## config.mk

```make
export PLATFORM = ihp-sg13g2
export DESIGN_NAME = bcd_multiplier
export DESIGN_NICKNAME = d
export VERILOG_FILES = /design/src/rtl/bcd_pkg.sv /design/src/rtl/bcd_adder.sv /design/src/rtl/bcd_multiplier.sv
export SDC_FILE = /design/constraint.sdc
export NUM_CORES = 1
export LEC_CHECK = 0
export ABC_AREA = 1
export BUFFER_PORTS_ARGS = -buffer_cell sg13g2_buf_4
export CELL_PAD_IN_SITES_DETAIL_PLACEMENT = 1
export CELL_PAD_IN_SITES_GLOBAL_PLACEMENT = 2
export CORE_AREA = 18 18 213 167
export DETAILED_ROUTE_END_ITERATION = 12
export DIE_AREA = 0 0 231 185
export HOLD_SLACK_MARGIN = 0.05
export PLACE_DENSITY = 0.84
export SLEW_MARGIN = 30
export SYNTH_ARGS = -nofsm -noshare
export SYNTH_HDL_FRONTEND = slang
export SYNTH_SLANG_ARGS = --single-unit
```

## constraint.sdc

```tcl
create_clock -name i_clk -period 9.7 [get_ports i_clk]
set_input_delay 0.97 -clock i_clk [delete_from_list [all_inputs] [get_ports i_clk]]
set_output_delay 0.97 -clock i_clk [all_outputs]
set_load 0.01 [all_outputs]
```

## src/rtl/bcd_pkg.sv

```systemverilog
// Shared definitions for the BCD arithmetic blocks: multiplier FSM states, digit width,
// and the multiplier-digit clamp helper.
package bcd_pkg;

  localparam int unsigned BCD_DIGIT_W = 4;
  localparam logic [BCD_DIGIT_W-1:0] BCD_MAX_DIGIT = 4'd9;

  typedef enum logic [1:0] {
    StIdle,
    StShift,
    StAdd,
    StDone
  } bcd_mul_state_e;

  // Non-decimal multiplier digits (A-F) are treated as 9.
  function automatic logic [BCD_DIGIT_W-1:0] bcd_clamp(input logic [BCD_DIGIT_W-1:0] d);
    return (d > BCD_MAX_DIGIT) ? BCD_MAX_DIGIT : d;
  endfunction

endpackage

```

## src/rtl/bcd_adder.sv

```systemverilog
// Combinational ripple-carry packed-BCD adder over NUM_DIGITS digits with carry in/out.
module bcd_adder
  import bcd_pkg::*;
#(
  parameter int unsigned NUM_DIGITS = 8
) (
  input  logic [NUM_DIGITS*BCD_DIGIT_W-1:0] i_a,
  input  logic [NUM_DIGITS*BCD_DIGIT_W-1:0] i_b,
  input  logic                              i_carry,
  output logic [NUM_DIGITS*BCD_DIGIT_W-1:0] o_sum,
  output logic                              o_carry
);

  logic [BCD_DIGIT_W:0] digit_sum;
  logic                 c;

  always_comb begin
    o_sum     = '0;
    digit_sum = '0;
    c         = i_carry;
    for (int i = 0; i < int'(NUM_DIGITS); i++) begin
      digit_sum = {1'b0, i_a[i*BCD_DIGIT_W +: BCD_DIGIT_W]}
                + {1'b0, i_b[i*BCD_DIGIT_W +: BCD_DIGIT_W]}
                + {{BCD_DIGIT_W{1'b0}}, c};
      // Decimal correction: skip the six unused binary codes.
      if (digit_sum > 5'd9) begin
        digit_sum = digit_sum + 5'd6;
        c         = 1'b1;
      end else begin
        c         = 1'b0;
      end
      o_sum[i*BCD_DIGIT_W +: BCD_DIGIT_W] = digit_sum[BCD_DIGIT_W-1:0];
    end
    o_carry = c;
  end

endmodule

```

## src/rtl/bcd_multiplier.sv

```systemverilog
// Digit-serial shift-and-add packed-BCD multiplier, N x N -> 2N digits, start/done handshake.
// Define BCD_MUL_EARLY_EXIT_EN to spend only d add slots per multiplier digit d.
module bcd_multiplier
  import bcd_pkg::*;
#(
  parameter int unsigned NUM_DIGITS = 4
) (
  input  logic                                i_clk,
  input  logic                                i_rst_n,
  input  logic                                i_start,
  input  logic [NUM_DIGITS*BCD_DIGIT_W-1:0]   i_num_a,
  input  logic [NUM_DIGITS*BCD_DIGIT_W-1:0]   i_num_b,
  output logic                                o_busy,
  output logic                                o_done,
  output logic [2*NUM_DIGITS*BCD_DIGIT_W-1:0] o_product,
  output logic                                o_overflow
);

  localparam int unsigned OpW  = NUM_DIGITS * BCD_DIGIT_W;
  localparam int unsigned AccW = 2 * OpW;
  localparam int unsigned KW   = (NUM_DIGITS > 1) ? $clog2(NUM_DIGITS) : 1;

  bcd_mul_state_e         state_q;
  logic [OpW-1:0]         a_q, b_q;
  logic [AccW-1:0]        acc_q;
  logic [KW-1:0]          k_q;
  logic [BCD_DIGIT_W-1:0] cnt_q, d_q;

  logic [AccW-1:0]        acc_sum, acc_shift, acc_next;
  logic [BCD_DIGIT_W-1:0] digit_sel;
  logic                   add_last;
  logic                   add_carry_unused;

  bcd_adder #(
    .NUM_DIGITS(2 * NUM_DIGITS)
  ) u_adder (
    .i_a    (acc_q),
    .i_b    ({{OpW{1'b0}}, a_q}),
    .i_carry(1'b0),
    .o_sum  (acc_sum),
    .o_carry(add_carry_unused)
  );

  assign digit_sel = bcd_clamp(b_q[k_q*BCD_DIGIT_W +: BCD_DIGIT_W]);
  assign acc_shift = {acc_q[AccW-BCD_DIGIT_W-1:0], {BCD_DIGIT_W{1'b0}}};
  assign acc_next  = (cnt_q < d_q) ? acc_sum : acc_q;
`ifdef BCD_MUL_EARLY_EXIT_EN
  assign add_last  = (cnt_q == d_q - 4'd1);
`else
  assign add_last  = (cnt_q == BCD_MAX_DIGIT - 4'd1);
`endif

  always_ff @(posedge i_clk or negedge i_rst_n) begin
    if (!i_rst_n) begin
      state_q    <= StIdle;
      a_q        <= '0;
      b_q        <= '0;
      acc_q      <= '0;
      k_q        <= '0;
      cnt_q      <= '0;
      d_q        <= '0;
      o_busy     <= 1'b0;
      o_done     <= 1'b0;
      o_product  <= '0;
      o_overflow <= 1'b0;
    end else begin
      unique case (state_q)
        StIdle: begin
          if (i_start) begin
            a_q     <= i_num_a;
            b_q     <= i_num_b;
            acc_q   <= '0;
            k_q     <= KW'(NUM_DIGITS - 1);
            o_busy  <= 1'b1;
            state_q <= StShift;
          end
        end
        StShift: begin
          acc_q   <= acc_shift;
          cnt_q   <= '0;
          d_q     <= digit_sel;
          state_q <= StAdd;
`ifdef BCD_MUL_EARLY_EXIT_EN
          if (digit_sel == '0) begin
            if (k_q == '0) begin
              o_product  <= acc_shift;
              o_overflow <= |acc_shift[AccW-1:OpW];
              o_done     <= 1'b1;
              state_q    <= StDone;
            end else begin
              k_q     <= k_q - 1'b1;
              state_q <= StShift;
            end
          end
`endif
        end
        StAdd: begin
          acc_q <= acc_next;
          cnt_q <= cnt_q + 4'd1;
          if (add_last) begin
            if (k_q == '0) begin
              // Register the result on entry so it is valid in the DONE cycle.
              o_product  <= acc_next;
              o_overflow <= |acc_next[AccW-1:OpW];
              o_done     <= 1'b1;
              state_q    <= StDone;
            end else begin
              k_q     <= k_q - 1'b1;
              state_q <= StShift;
            end
          end
        end
        StDone: begin
          o_done  <= 1'b0;
          o_busy  <= 1'b0;
          state_q <= StIdle;
        end
        default: state_q <= StIdle;
      endcase
    end
  end

endmodule

```

==> results.sh, run 1 <==
export IMPL_ctsHtreeMaxLevel=4
export IMPL_synth_seq_cells=111
export IMPL_rsz0062_at_grt="no"
export IMPL_metal2Wirelength_um=11900
export IMPL_cts_resized=0
export IMPL_relSlewSlack_pct=82.6
export IMPL_r2r_cells=44
export IMPL_synth_flop_cell="dfrbpq_1"
export IMPL_setup_viol=0
export IMPL_drive_above_1_share_pct=15.9
export IMPL_min_to="b_q[10]$_DFFE_PN0P_"
export IMPL_cp_common_cell="nand2_2"
export IMPL_design_area_sq_um=13000
export IMPL_r2r_end="o_overflow$_DFFE_PN0P_"
export IMPL_n_tap_cell=0
export IMPL_hold_violations=0
export IMPL_num_rows=39
export IMPL_routed_wl_um=22900
export IMPL_wl_metal4_um=379
export IMPL_cts_hold_buf=0
export IMPL_die_w_um=231
export IMPL_cts_buffers=17
export IMPL_synth_common_cells="nand2_1, dfrbpq_1, nor2_1, a21oi_1, inv_1"
export IMPL_min_period_over_period_pct=43.8
export IMPL_grt_pass1_wl_um=37100
export IMPL_cts_sinks=111
export IMPL_drv_slew=0
export IMPL_synth_comb_area_leader="simple AND/OR/NAND/NOR gates"
export IMPL_io_buffers=69
export IMPL_path_clk_slew_ns=0.03
export IMPL_num_vias=5223
export IMPL_clock_path_buffers=2
export IMPL_cts_root_buf="buf_8"
export IMPL_synthSimpleGateAreaFrac_pct=24.9
export IMPL_wl_metal3_um=10600
export IMPL_fin_nets=896
export IMPL_cp_data_arrival_time_ns=4.43
export IMPL_yosysWarnings=1
export IMPL_grtUsageTotal_pct=7.43
export IMPL_drcViolationCount=0
export IMPL_start_util_pct=39.1
export IMPL_worst_path_buf_inv=0
export IMPL_gp_congestion=0.484
export IMPL_rr_startpoint="acc_q[1]$_DFFE_PN0P_"
export IMPL_worstSetupPathType="register to register"
export IMPL_hp_class="register to register"
export IMPL_synth_area_top_cells="dfrbpq_1, nand2_1, a21oi_1"
export IMPL_grt_max_degree=17
export IMPL_drv_cap=0
export IMPL_post_route_min_period_ns=4.25
export IMPL_syn_area_sq_um=11200
export IMPL_netlist_area_leader_share_pct=48.5
export IMPL_synth_xor_area_share_pct=3.62
export IMPL_synth_compound_area_share_pct=12.2
export IMPL_syn_num_nets=784
export IMPL_yosysSeqAreaShare_pct=48.5
export IMPL_slowest_stage="dfrbpq_1"
export IMPL_grt_pass1_vias=5751
export IMPL_tritoncts="built"
export IMPL_diodes=0
export IMPL_ys_types=29
export IMPL_worstHoldStart="b_q[10]$_DFFE_PN0P_"
export IMPL_synth_most_common_cell="nand2_1"
export IMPL_r2r_setup_slack_ns=5.45
export IMPL_fmaxAchievable_ghz=0.235
export IMPL_crit_family="simple AND/OR/NAND/NOR gates"
export IMPL_end_kind="register"
export IMPL_drtAntennaViolNets=0
export IMPL_die_h_um=185
export IMPL_cp_max_fo=6
export IMPL_syn_instance_count=749
export IMPL_violations="max-fanout violations"
export IMPL_dieArea_sq_um=42700
export IMPL_antenna_found_initial=0
export IMPL_cts_setup_buffers=0
export IMPL_avgSynthCellArea_sq_um=15.0
export IMPL_grt_overflow=0
export IMPL_firstDrtPassIters=6
export IMPL_cp_required_ns=9.88
export IMPL_muxShareOfSynthArea_pct=4.21
export IMPL_start_kind="register"
export IMPL_max_stage_delay_ns=0.24
export IMPL_yosysTopAreaCell="dfrbpq_1"
export IMPL_detailed_place_area_sq_um=12300
export IMPL_area_growth_pct=16.4
export IMPL_drt_iter0_markers=197
export IMPL_io_pins=70
export IMPL_hold_depth=2
export IMPL_avgViaCountPerCell=6.07
export IMPL_status="complete, but fails checks"
export IMPL_fin_skew_ns=0.00412
export IMPL_tightest_slew_ns=0.436
export IMPL_dpl_hpwl_um=18500
export IMPL_setup_tns_ns=0
export IMPL_wire_per_inst_um=26.6
export IMPL_core_area_sq_um=28700
export IMPL_drv_fanout=1
export IMPL_insertion_delay_ns=0.30
## how the worst max path moves through the flow
| stage | startpoint | to | slack (ns) | depth (start not counted) |
|---|---|---|---|---|
| floorplan | acc_q[0]$_DFFE_PN0P_ | o_overflow$_DFFE_PN0P_ | 6.17 | 43 |
| finish | acc_q[1]$_DFFE_PN0P_ | o_overflow$_DFFE_PN0P_ | 5.45 | 44 |
| global placement | acc_q[0]$_DFFE_PN0P_ | o_overflow$_DFFE_PN0P_ | 5.76 | 43 |
| detailed placement | acc_q[0]$_DFFE_PN0P_ | o_overflow$_DFFE_PN0P_ | 5.52 | 45 |
| global route | acc_q[0]$_DFFE_PN0P_ | o_overflow$_DFFE_PN0P_ | 5.02 | 45 |
| CTS | acc_q[0]$_DFFE_PN0P_ | o_overflow$_DFFE_PN0P_ | 5.50 | 43 |
## through the flow
stage | worst slack, ns | std cells | utilization (%) | hold slack (ns)
final | 5.45 | 860 | 45.5 | 0.294
after global routing | 5.02 | 860 | 45.5 | 0.307
after CTS | 5.50 | 860 | 45.5 | 0.297
after detailed placement | 5.52 | 842 | 42.9 | 0.286
after global placement | 5.76 | 842 | 42.9 | 0.287
after floorplan | 6.17 | 749 | - | 0.269
## layer usage
metal | vias to the layer above | part of all wire, % | GRT usage (%)
Metal1 | 2761 | - | -
Metal2 | 2401 | 52 | 17.8
Metal3 | 61 | 46 | 12.4
Metal4 | 0 | 1.7 | 0.178
Metal5 | - | 0 | 0
## sequential cells by signal, indices dropped and copies added (netlist names)
name	count
o_overflow	1
a_q	16
b_q	16
o_busy	1
acc_q	32
d_q	4
state_q	2
k_q	2
o_product	32
cnt_q	4
o_done	1
## layout by cell type, fill, tap and decap left out, drive strengths merged, types with 5 or more instances in the layout
cell type	instances
o21ai	45
a21oi	74
nor3	5
nor2	75
inv	73
xnor2	11
xor2	17
dfrbpq	111
nand2b	18
nor2b	8
buf	143
mux2	26
a221oi	10
nand3	56
a22oi	9
nand2	170
## kinds of logic (layout without fill, tap and decap cells)
kind of cell / Yosys count / in the layout
XOR/XNOR: 28 / 28
AO/OA/AOI/OAI: 141 / 141
flip-flops: 111 / 111
AND/OR/NAND/NOR: 338 / 338
multiplexers: 26 / 26
buffers and inverters: 105 / 216
## layout make-up
| class | count | area, sq um |
|---|---|---|
| fill | 1992 | 15600 |
| clock inverter | 1 | 5.44 |
| inverter | 72 | 396 |
| multi-input combinational | 533 | 5040 |
| clock buffer | 17 | 749 |
| sequential | 111 | 5440 |
| timing repair buffer | 126 | 1420 |
## worst min-delay path, stage by stage, from the launching register on
cell and delay (ns):
dfrbpq_1 0.16, inv_1 0.04, a21oi_1 0.05
Power of run 1 is not shown: default switching activity piles up to over one toggle a cycle in this logic, so the estimate is an artifact.
==> run 2, diff against run 1 <==
--- a/config.mk
+++ b/config.mk
@@ -5,15 +5,15 @@
 export SDC_FILE = /design/constraint.sdc
 export NUM_CORES = 1
 export LEC_CHECK = 0
-export ABC_AREA = 1
+export ABC_AREA = 0
 export BUFFER_PORTS_ARGS = -buffer_cell sg13g2_buf_4
 export CELL_PAD_IN_SITES_DETAIL_PLACEMENT = 1
 export CELL_PAD_IN_SITES_GLOBAL_PLACEMENT = 2
-export CORE_AREA = 18 18 213 167
+export CORE_AREA = 18 18 234 184
 export DETAILED_ROUTE_END_ITERATION = 12
-export DIE_AREA = 0 0 231 185
+export DIE_AREA = 0 0 252 202
 export HOLD_SLACK_MARGIN = 0.05
-export PLACE_DENSITY = 0.84
+export PLACE_DENSITY = 0.81
 export SLEW_MARGIN = 30
 export SYNTH_ARGS = -nofsm -noshare
 export SYNTH_HDL_FRONTEND = slang
==> constraint.sdc (replaced) <==
create_clock -name i_clk -period 4.36 [get_ports i_clk]
set_input_delay 0.436 -clock i_clk [delete_from_list [all_inputs] [get_ports i_clk]]
set_output_delay 0.436 -clock i_clk [all_outputs]
set_load 0.01 [all_outputs]
==> run 2 against run 1 <==
The flow still finishes with violations (max-fanout violations). Non-clock buffer count grew 30. Clock skew grew 0.0010 ns. Setup slack lost 4.7 ns. First-iteration DRC count grew 46%. Flip-flop and latch count is the same. Hold slack lost 0.0080 ns. Largest cell class is now multi-input gates. Global-route usage grew 0.28 points. Synthesized cell count grew 21%. Via count grew 24%. Critical path depth shrank 25.
==> results.sh, run 2 <==
export IMPL_slowest_stage="nor4_2"
export IMPL_cts_sinks=111
export IMPL_layout_commonest_cell="dfrbpq_1"
export IMPL_rsz0062_at_grt="no"
export IMPL_hp_class="register to register"
export IMPL_p_clk_share_pct=15.5
export IMPL_io_buffers=69
export IMPL_fin_cells=984
export IMPL_drtAntennaViolNets=0
export IMPL_end_kind="register"
export IMPL_io_pins=70
export IMPL_place_inst=966
export IMPL_drt_iter0_markers=287
export IMPL_cp_common_cell="o21ai_1"
export IMPL_multiInputGateArea_sq_um=7410
export IMPL_timing_hold_ws_ns=0.286
export IMPL_tightest_slew_ns=0.653
export IMPL_drv_fanout=1
export IMPL_fin_nets=1020
export IMPL_synth_seq_cells=111
export IMPL_cp_required_ns=4.54
export IMPL_dieArea_sq_um=50900
export IMPL_r2r_cells=19
export IMPL_dpl_hpwl_um=23300
export IMPL_grt_overflow=0
export IMPL_syn_num_nets=941
export IMPL_r2r_end="o_overflow$_DFFE_PN0P_"
export IMPL_combPwrFrac_pct=48.0
export IMPL_cts_setup_buffers=0
export IMPL_num_vias=6480
export IMPL_wl_metal4_um=578
export IMPL_gp_congestion=0.485
export IMPL_path_clk_slew_ns=0.03
export IMPL_num_rows=43
export IMPL_swShare_pct=37.0
export IMPL_cts_hold_buf=0
export IMPL_status="complete, but fails checks"
export IMPL_power_density_nw_per_um2=357
export IMPL_cts_root_buf="buf_8"
export IMPL_violations="max-fanout violations"
export IMPL_path_cells="buf_1 > nand2b_1 > nand3_1 > a21o_2 > a22oi_1 > nand4_1 > mux2_1 > nor4_2 > a21o_2 > o21ai_1 > and3_2 > a221oi_1 > nor3_2 > o21ai_1 > nand3_1 > nor2b_1 > o21ai_1 > and4_1 > a22oi_1"
export IMPL_drv_slew=0
export IMPL_worstSetupPathType="register to register"
export IMPL_switchingPower_mw=2.03
export IMPL_grt_pass1_wl_um=46600
export IMPL_avgSynthCellArea_sq_um=15.3
export IMPL_rr_startpoint="acc_q[1]$_DFFE_PN0P_"
export IMPL_die_w_um=252
export IMPL_post_route_min_period_ns=3.64
export IMPL_setup_viol=0
export IMPL_synth_most_common_cell="dfrbpq_1"
export IMPL_regArea_sq_um=5440
export IMPL_start_util_pct=39.5
export IMPL_synth_flop_cell="dfrbpq_1"
export IMPL_insertion_delay_ns=0.31
export IMPL_avgViaCountPerCell=6.59
export IMPL_die_h_um=202
export IMPL_cp_max_fo=8
export IMPL_drive_above_1_share_pct=9.65
export IMPL_grt_max_degree=17
export IMPL_routed_wl_um=29500
export IMPL_yosysSeqAreaShare_pct=39.3
export IMPL_place_worst_setup_slack_ns=0.747
export IMPL_endpoint="o_overflow$_DFFE_PN0P_"
export IMPL_synth_area_top_cells="dfrbpq_1, mux2_1, mux4_1"
export IMPL_min_period_over_period_pct=83.5
export IMPL_start_kind="register"
export IMPL_n_tap_cell=0
export IMPL_wire_per_inst_um=30.0
export IMPL_grtUsageTotal_pct=7.71
export IMPL_hold_violations=0
export IMPL_yosysTopAreaCell="dfrbpq_1"
export IMPL_max_stage_delay_ns=0.29
export IMPL_reg_top3="acc_q x32, o_product x32"
export IMPL_leakage_nw=1230
export IMPL_tritoncts="built"
export IMPL_fin_skew_ns=0.00513
export IMPL_clock_path_buffers=2
export IMPL_fmaxAchievable_ghz=0.275
export IMPL_r2r_setup_slack_ns=0.72
export IMPL_cp_data_arrival_time_ns=3.82
export IMPL_drcViolationCount=0
export IMPL_setup_tns_ns=0
export IMPL_yosysWarnings=1
export IMPL_fin_ws_ns=0.719
export IMPL_wl_metal3_um=14300
export IMPL_final_cell_mix="dfrbpq_1, buf_1, o21ai_1, nor2_1, nand2_1"
export IMPL_ctsHtreeMaxLevel=4
export IMPL_relSlewSlack_pct=74.0
export IMPL_crit_start="acc_q[1]$_DFFE_PN0P_"
export IMPL_ys_types=35
export IMPL_netlist_area_leader_share_pct=39.3
export IMPL_drv_cap=0
export IMPL_synth_common_cells="dfrbpq_1, o21ai_1, buf_1, nor2_1, nand2_1"
export IMPL_cts_resized=0
export IMPL_internal_power_mw=3.47
export IMPL_syn_instance_count=906
export IMPL_syn_area_sq_um=13800
export IMPL_area_growth_pct=11.4
export IMPL_ir_drop_mv=3.48
export IMPL_core_area_sq_um=35000
export IMPL_final_fill_count=2398
export IMPL_grt_pass1_vias=7098
export IMPL_antenna_found_initial=0
export IMPL_p_seq_share_pct=36.5
export IMPL_diodes=0
export IMPL_cts_buffers=17
export IMPL_firstDrtPassIters=4
export IMPL_metal2Wirelength_um=14600
run 2: cell types whose count changed after synthesis, moves of 17 or more:
cell     previous run  this run
nand2_1           129        74
buf_1              26        79
nand2_2            41         0
o21ai_1            45        85
nor3_1              5        41
inv_1              70        36
mux2_1             26        54
nand3_1            56        31
mux4_1              0        21
xnor2_1            11        28
run 2: layer usage:
| metal | share of wire (%) | global-route usage [%] |
|---|---|---|
| Metal2 | 49 | 17.4 |
| Metal3 | 49 | 13.7 |
| Metal4 | 2.0 | 0 |
| Metal5 | 0 | 0 |
run 2: cell families after synthesis:
group / synth area share (%)
AO/OA/AOI/OAI: 15.7
multiplexers: 12.9
buffers and inverters: 7.22
XOR/XNOR: 4.30
flip-flops: 39.3
AND/OR/NAND/NOR: 20.7
run 2: layout make-up:
class,instances,share of cell area [%]
Timing Repair Buffer,156,10.6
Sequential cell,111,35.2
Clock buffer,17,4.86
Clock inverter,1,0.0353
Multi-Input combinational cell,663,48.0
Inverter,36,1.27
run 2: worst max-delay path: cells and delay by family (launching register included):
| family | cells | cell delay [ns] |
|---|---|---|
| buffers and inverters | 1 | 0.19 |
| muxes | 1 | 0.18 |
| DFF | 1 | 0.26 |
| AOI/OAI and AO/OA | 8 | 1.40 |
| and+or+nand+nor | 9 | 1.47 |
run 2: power by group through the flow:
| stage | registers (mW) | logic [mW] | clock network (mW) |
|---|---|---|---|
| 2_1_floorplan | 1.87 | 2.22 | 0 |
| 3_3_place_gp | 2.02 | 2.60 | 0 |
| 3_5_place_dp | 2.02 | 2.63 | 0 |
| 4_1_cts | 2.01 | 2.64 | 0.872 |
| 5_1_grt | 2.05 | 2.95 | 0.905 |
| 6_report | 2.01 | 2.64 | 0.853 |
run 2: worst min path at each step:
stage	start	to	slack [ns]	cells after the start
finish	d_q[1]$_DFFE_PN0P_	d_q[1]$_DFFE_PN0P_	0.29	2
global route	i_num_a[7]	a_q[7]$_DFFE_PN0P_	0.27	3
CTS	i_num_a[7]	a_q[7]$_DFFE_PN0P_	0.27	3
detailed placement	d_q[1]$_DFFE_PN0P_	d_q[1]$_DFFE_PN0P_	0.28	2
global placement	d_q[1]$_DFFE_PN0P_	d_q[1]$_DFFE_PN0P_	0.28	2
floorplan	d_q[1]$_DFFE_PN0P_	d_q[1]$_DFFE_PN0P_	0.26	2
run 2: through the flow:
stage               area [sq um]  total power [mW]  utilization [%]
floorplan                  13800              4.08                -
global placement           14700              4.62             41.9
detailed placement         14700              4.65             41.9
CTS                        15400              5.53             44.0
global route               15400              5.90             44.0
finish                     15400              5.50             44.0
No activity file was read; power rests on OpenSTA's default activity.
==> run 3, diff against run 2 <==
--- a/config.mk
+++ b/config.mk
@@ -5,15 +5,15 @@
 export SDC_FILE = /design/constraint.sdc
 export NUM_CORES = 1
 export LEC_CHECK = 0
-export ABC_AREA = 0
+export ABC_AREA = 1
 export BUFFER_PORTS_ARGS = -buffer_cell sg13g2_buf_4
 export CELL_PAD_IN_SITES_DETAIL_PLACEMENT = 1
 export CELL_PAD_IN_SITES_GLOBAL_PLACEMENT = 2
-export CORE_AREA = 18 18 234 184
+export CORE_AREA = 18 18 226 178
 export DETAILED_ROUTE_END_ITERATION = 12
-export DIE_AREA = 0 0 252 202
+export DIE_AREA = 0 0 244 196
 export HOLD_SLACK_MARGIN = 0.05
-export PLACE_DENSITY = 0.81
+export PLACE_DENSITY = 0.77
 export SLEW_MARGIN = 30
 export SYNTH_ARGS = -nofsm -noshare
 export SYNTH_HDL_FRONTEND = slang
==> constraint.sdc (replaced) <==
create_clock -name i_clk -period 3.2 [get_ports i_clk]
set_input_delay 0.32 -clock i_clk [delete_from_list [all_inputs] [get_ports i_clk]]
set_output_delay 0.32 -clock i_clk [all_outputs]
set_load 0.01 [all_outputs]
==> run 3 against run 2 <==
The run ends with max-fanout violations, negative setup slack unresolved. Sequential share of layout area grew 3.2 points. Critical path type unchanged. Final area shrank 8.3%. Flip-flop and latch count is the same. Via count shrank 12%. Setup slack lost 1.3 ns. First-iteration DRC count shrank 15%.
==> results.sh, run 3 (synthesized netlist as in run 1, its figures left out) <==
export IMPL_tritoncts="built"
export IMPL_worstSetupPathType="register to register"
export IMPL_start_util_pct=34.1
export IMPL_grtUsageTotal_pct=7.26
export IMPL_r2r_setup_slack_ns=-0.61
export IMPL_fin_skew_ns=0.00328
export IMPL_firstDrtPassIters=4
export IMPL_cp_required_ns=3.38
export IMPL_cts_root_buf="buf_8"
export IMPL_hp_class="input port to register"
export IMPL_final_cell_mix="buf_1, nand2_1, dfrbpq_1, buf_4, inv_1"
export IMPL_slowest_stage="dfrbpq_2"
export IMPL_fin_ws_ns=-0.608
export IMPL_drtAntennaViolNets=0
export IMPL_end_kind="register"
export IMPL_io_buffers=69
export IMPL_clock_path_buffers=2
export IMPL_cts_sinks=111
export IMPL_fmaxAchievable_ghz=0.263
export IMPL_drv_fanout=1
export IMPL_final_fill_count=2352
export IMPL_utilization_pct=43.0
export IMPL_cp_max_fo=3
export IMPL_drcViolationCount=0
export IMPL_path_clk_slew_ns=0.03
export IMPL_gp_congestion=0.495
export IMPL_relSlewSlack_pct=87.4
export IMPL_antenna_found_initial=0
export IMPL_grt_max_degree=17
export IMPL_drv_cap=0
export IMPL_max_stage_delay_ns=0.19
export IMPL_rsz0062_at_grt="yes"
export IMPL_cp_data_arrival_time_ns=3.99
export IMPL_reg_top3="acc_q x32, o_product x32"
export IMPL_cts_buffers=17
export IMPL_grt_pass1_wl_um=40800
export IMPL_n_tap_cell=0
export IMPL_num_vias=5677
export IMPL_wire_per_inst_um=26.4
export IMPL_r2r_end="o_overflow$_DFFE_PN0P_"
export IMPL_avgViaCountPerCell=5.80
export IMPL_drv_slew=0
export IMPL_area_growth_pct=26.2
export IMPL_diodes=0
export IMPL_endpoint="o_overflow$_DFFE_PN0P_"
export IMPL_drive_above_1_share_pct=21.0
export IMPL_wl_metal3_um=11800
export IMPL_routed_wl_um=25800
export IMPL_grt_overflow=0
export IMPL_topRoutingLayerUsed="Metal4"
export IMPL_core_area_sq_um=32900
export IMPL_rr_startpoint="acc_q[0]$_DFFE_PN0P_"
export IMPL_setup_viol=30
export IMPL_violations="max-fanout violations, negative setup slack"
export IMPL_dieArea_sq_um=47800
export IMPL_grt_pass1_vias=6169
export IMPL_io_pins=70
export IMPL_metal2Wirelength_um=13700
export IMPL_min_period_over_period_pct=119
export IMPL_insertion_delay_ns=0.30
export IMPL_cp_common_cell="nand2_2"
export IMPL_fin_nets=1000
export IMPL_crit_start="acc_q[0]$_DFFE_PN0P_"
export IMPL_layout_commonest_cell="buf_1"
export IMPL_die_h_um=196
export IMPL_die_w_um=244
export IMPL_tightest_slew_ns=0.317
export IMPL_r2r_cells=48
export IMPL_post_route_min_period_ns=3.81
export IMPL_dpl_hpwl_um=20600
export IMPL_wl_metal4_um=304
export IMPL_hold_violations=0
export IMPL_start_kind="register"
export IMPL_drt_iter0_markers=244
export IMPL_cts_hold_buf=0
export IMPL_ctsHtreeMaxLevel=4
export IMPL_status="complete, but fails checks"
export IMPL_num_rows=42
run 3: cell count changes in the layout (fill, tap and decap cells not counted), moves of 21 or more:
cell	change
nand2_2	+59
mux2_1	-28
nor3_1	-38
buf_1	+69
o21ai_1	-40
nand3_1	+25
mux4_1	-21
nand2_1	+37
inv_1	+30
run 3: critical path: cells and delay by family (launching register included):
family	cells	cell delay (ns)
xor+xnor	2	0.27
simple gates	38	2.36
flops	1	0.19
compound gates	5	0.56
buf+inv	3	0.34
run 3: cell type report:
type | instances | area (sq um) | share of cell area, %
clock buffer | 31 | 851 | 6.01
clock inverter | 1 | 5.44 | 0.0385
inverter | 72 | 403 | 2.85
multi-input combinational | 533 | 5210 | 36.8
sequential | 111 | 5450 | 38.5
timing repair buffer | 230 | 2230 | 15.8
run 3: how the worst min path moves through the flow:
stage | from | to | slack (ns) | cells after the start
floorplan | b_q[5]$_DFFE_PN0P_ | b_q[5]$_DFFE_PN0P_ | 0.27 | 2
global placement | b_q[5]$_DFFE_PN0P_ | b_q[5]$_DFFE_PN0P_ | 0.29 | 2
detailed placement | b_q[6]$_DFFE_PN0P_ | b_q[6]$_DFFE_PN0P_ | 0.29 | 2
CTS | i_num_b[1] | b_q[1]$_DFFE_PN0P_ | 0.17 | 3
global route | i_num_b[1] | b_q[1]$_DFFE_PN0P_ | 0.17 | 3
finish | i_num_b[1] | b_q[1]$_DFFE_PN0P_ | 0.20 | 3
run 3: metal layers:
metal,vias up,GRT usage (%)
Metal1,2997,-
Metal2,2617,17.2
Metal3,63,12.3
Metal4,0,0.0450
Metal5,-,0
run 3: what timing repair did:
action | in CTS | in global routing
gates resized for setup | 10 | 52
pin swaps | 12 | 30
endpoints found under the setup margin | 28 | 39
setup buffers | 6 | 37
run 3: metrics by stage:
step | setup slack (ns) | cell area (sq um) | hold WS, ns | TNS [ns] | cells
final | -0.608 | 14200 | 0.195 | -10.55 | 978
after global routing | -0.983 | 14200 | 0.172 | -22.02 | 978
after CTS | -0.572 | 13800 | 0.173 | -8.37 | 962
after detailed placement | -0.631 | 12900 | 0.291 | -9.02 | 924
after global placement | -0.387 | 12900 | 0.288 | -2.78 | 924
after floorplan | -0.317 | 11200 | 0.269 | -2.43 | 749
Power of run 3 is left out for the same reason.
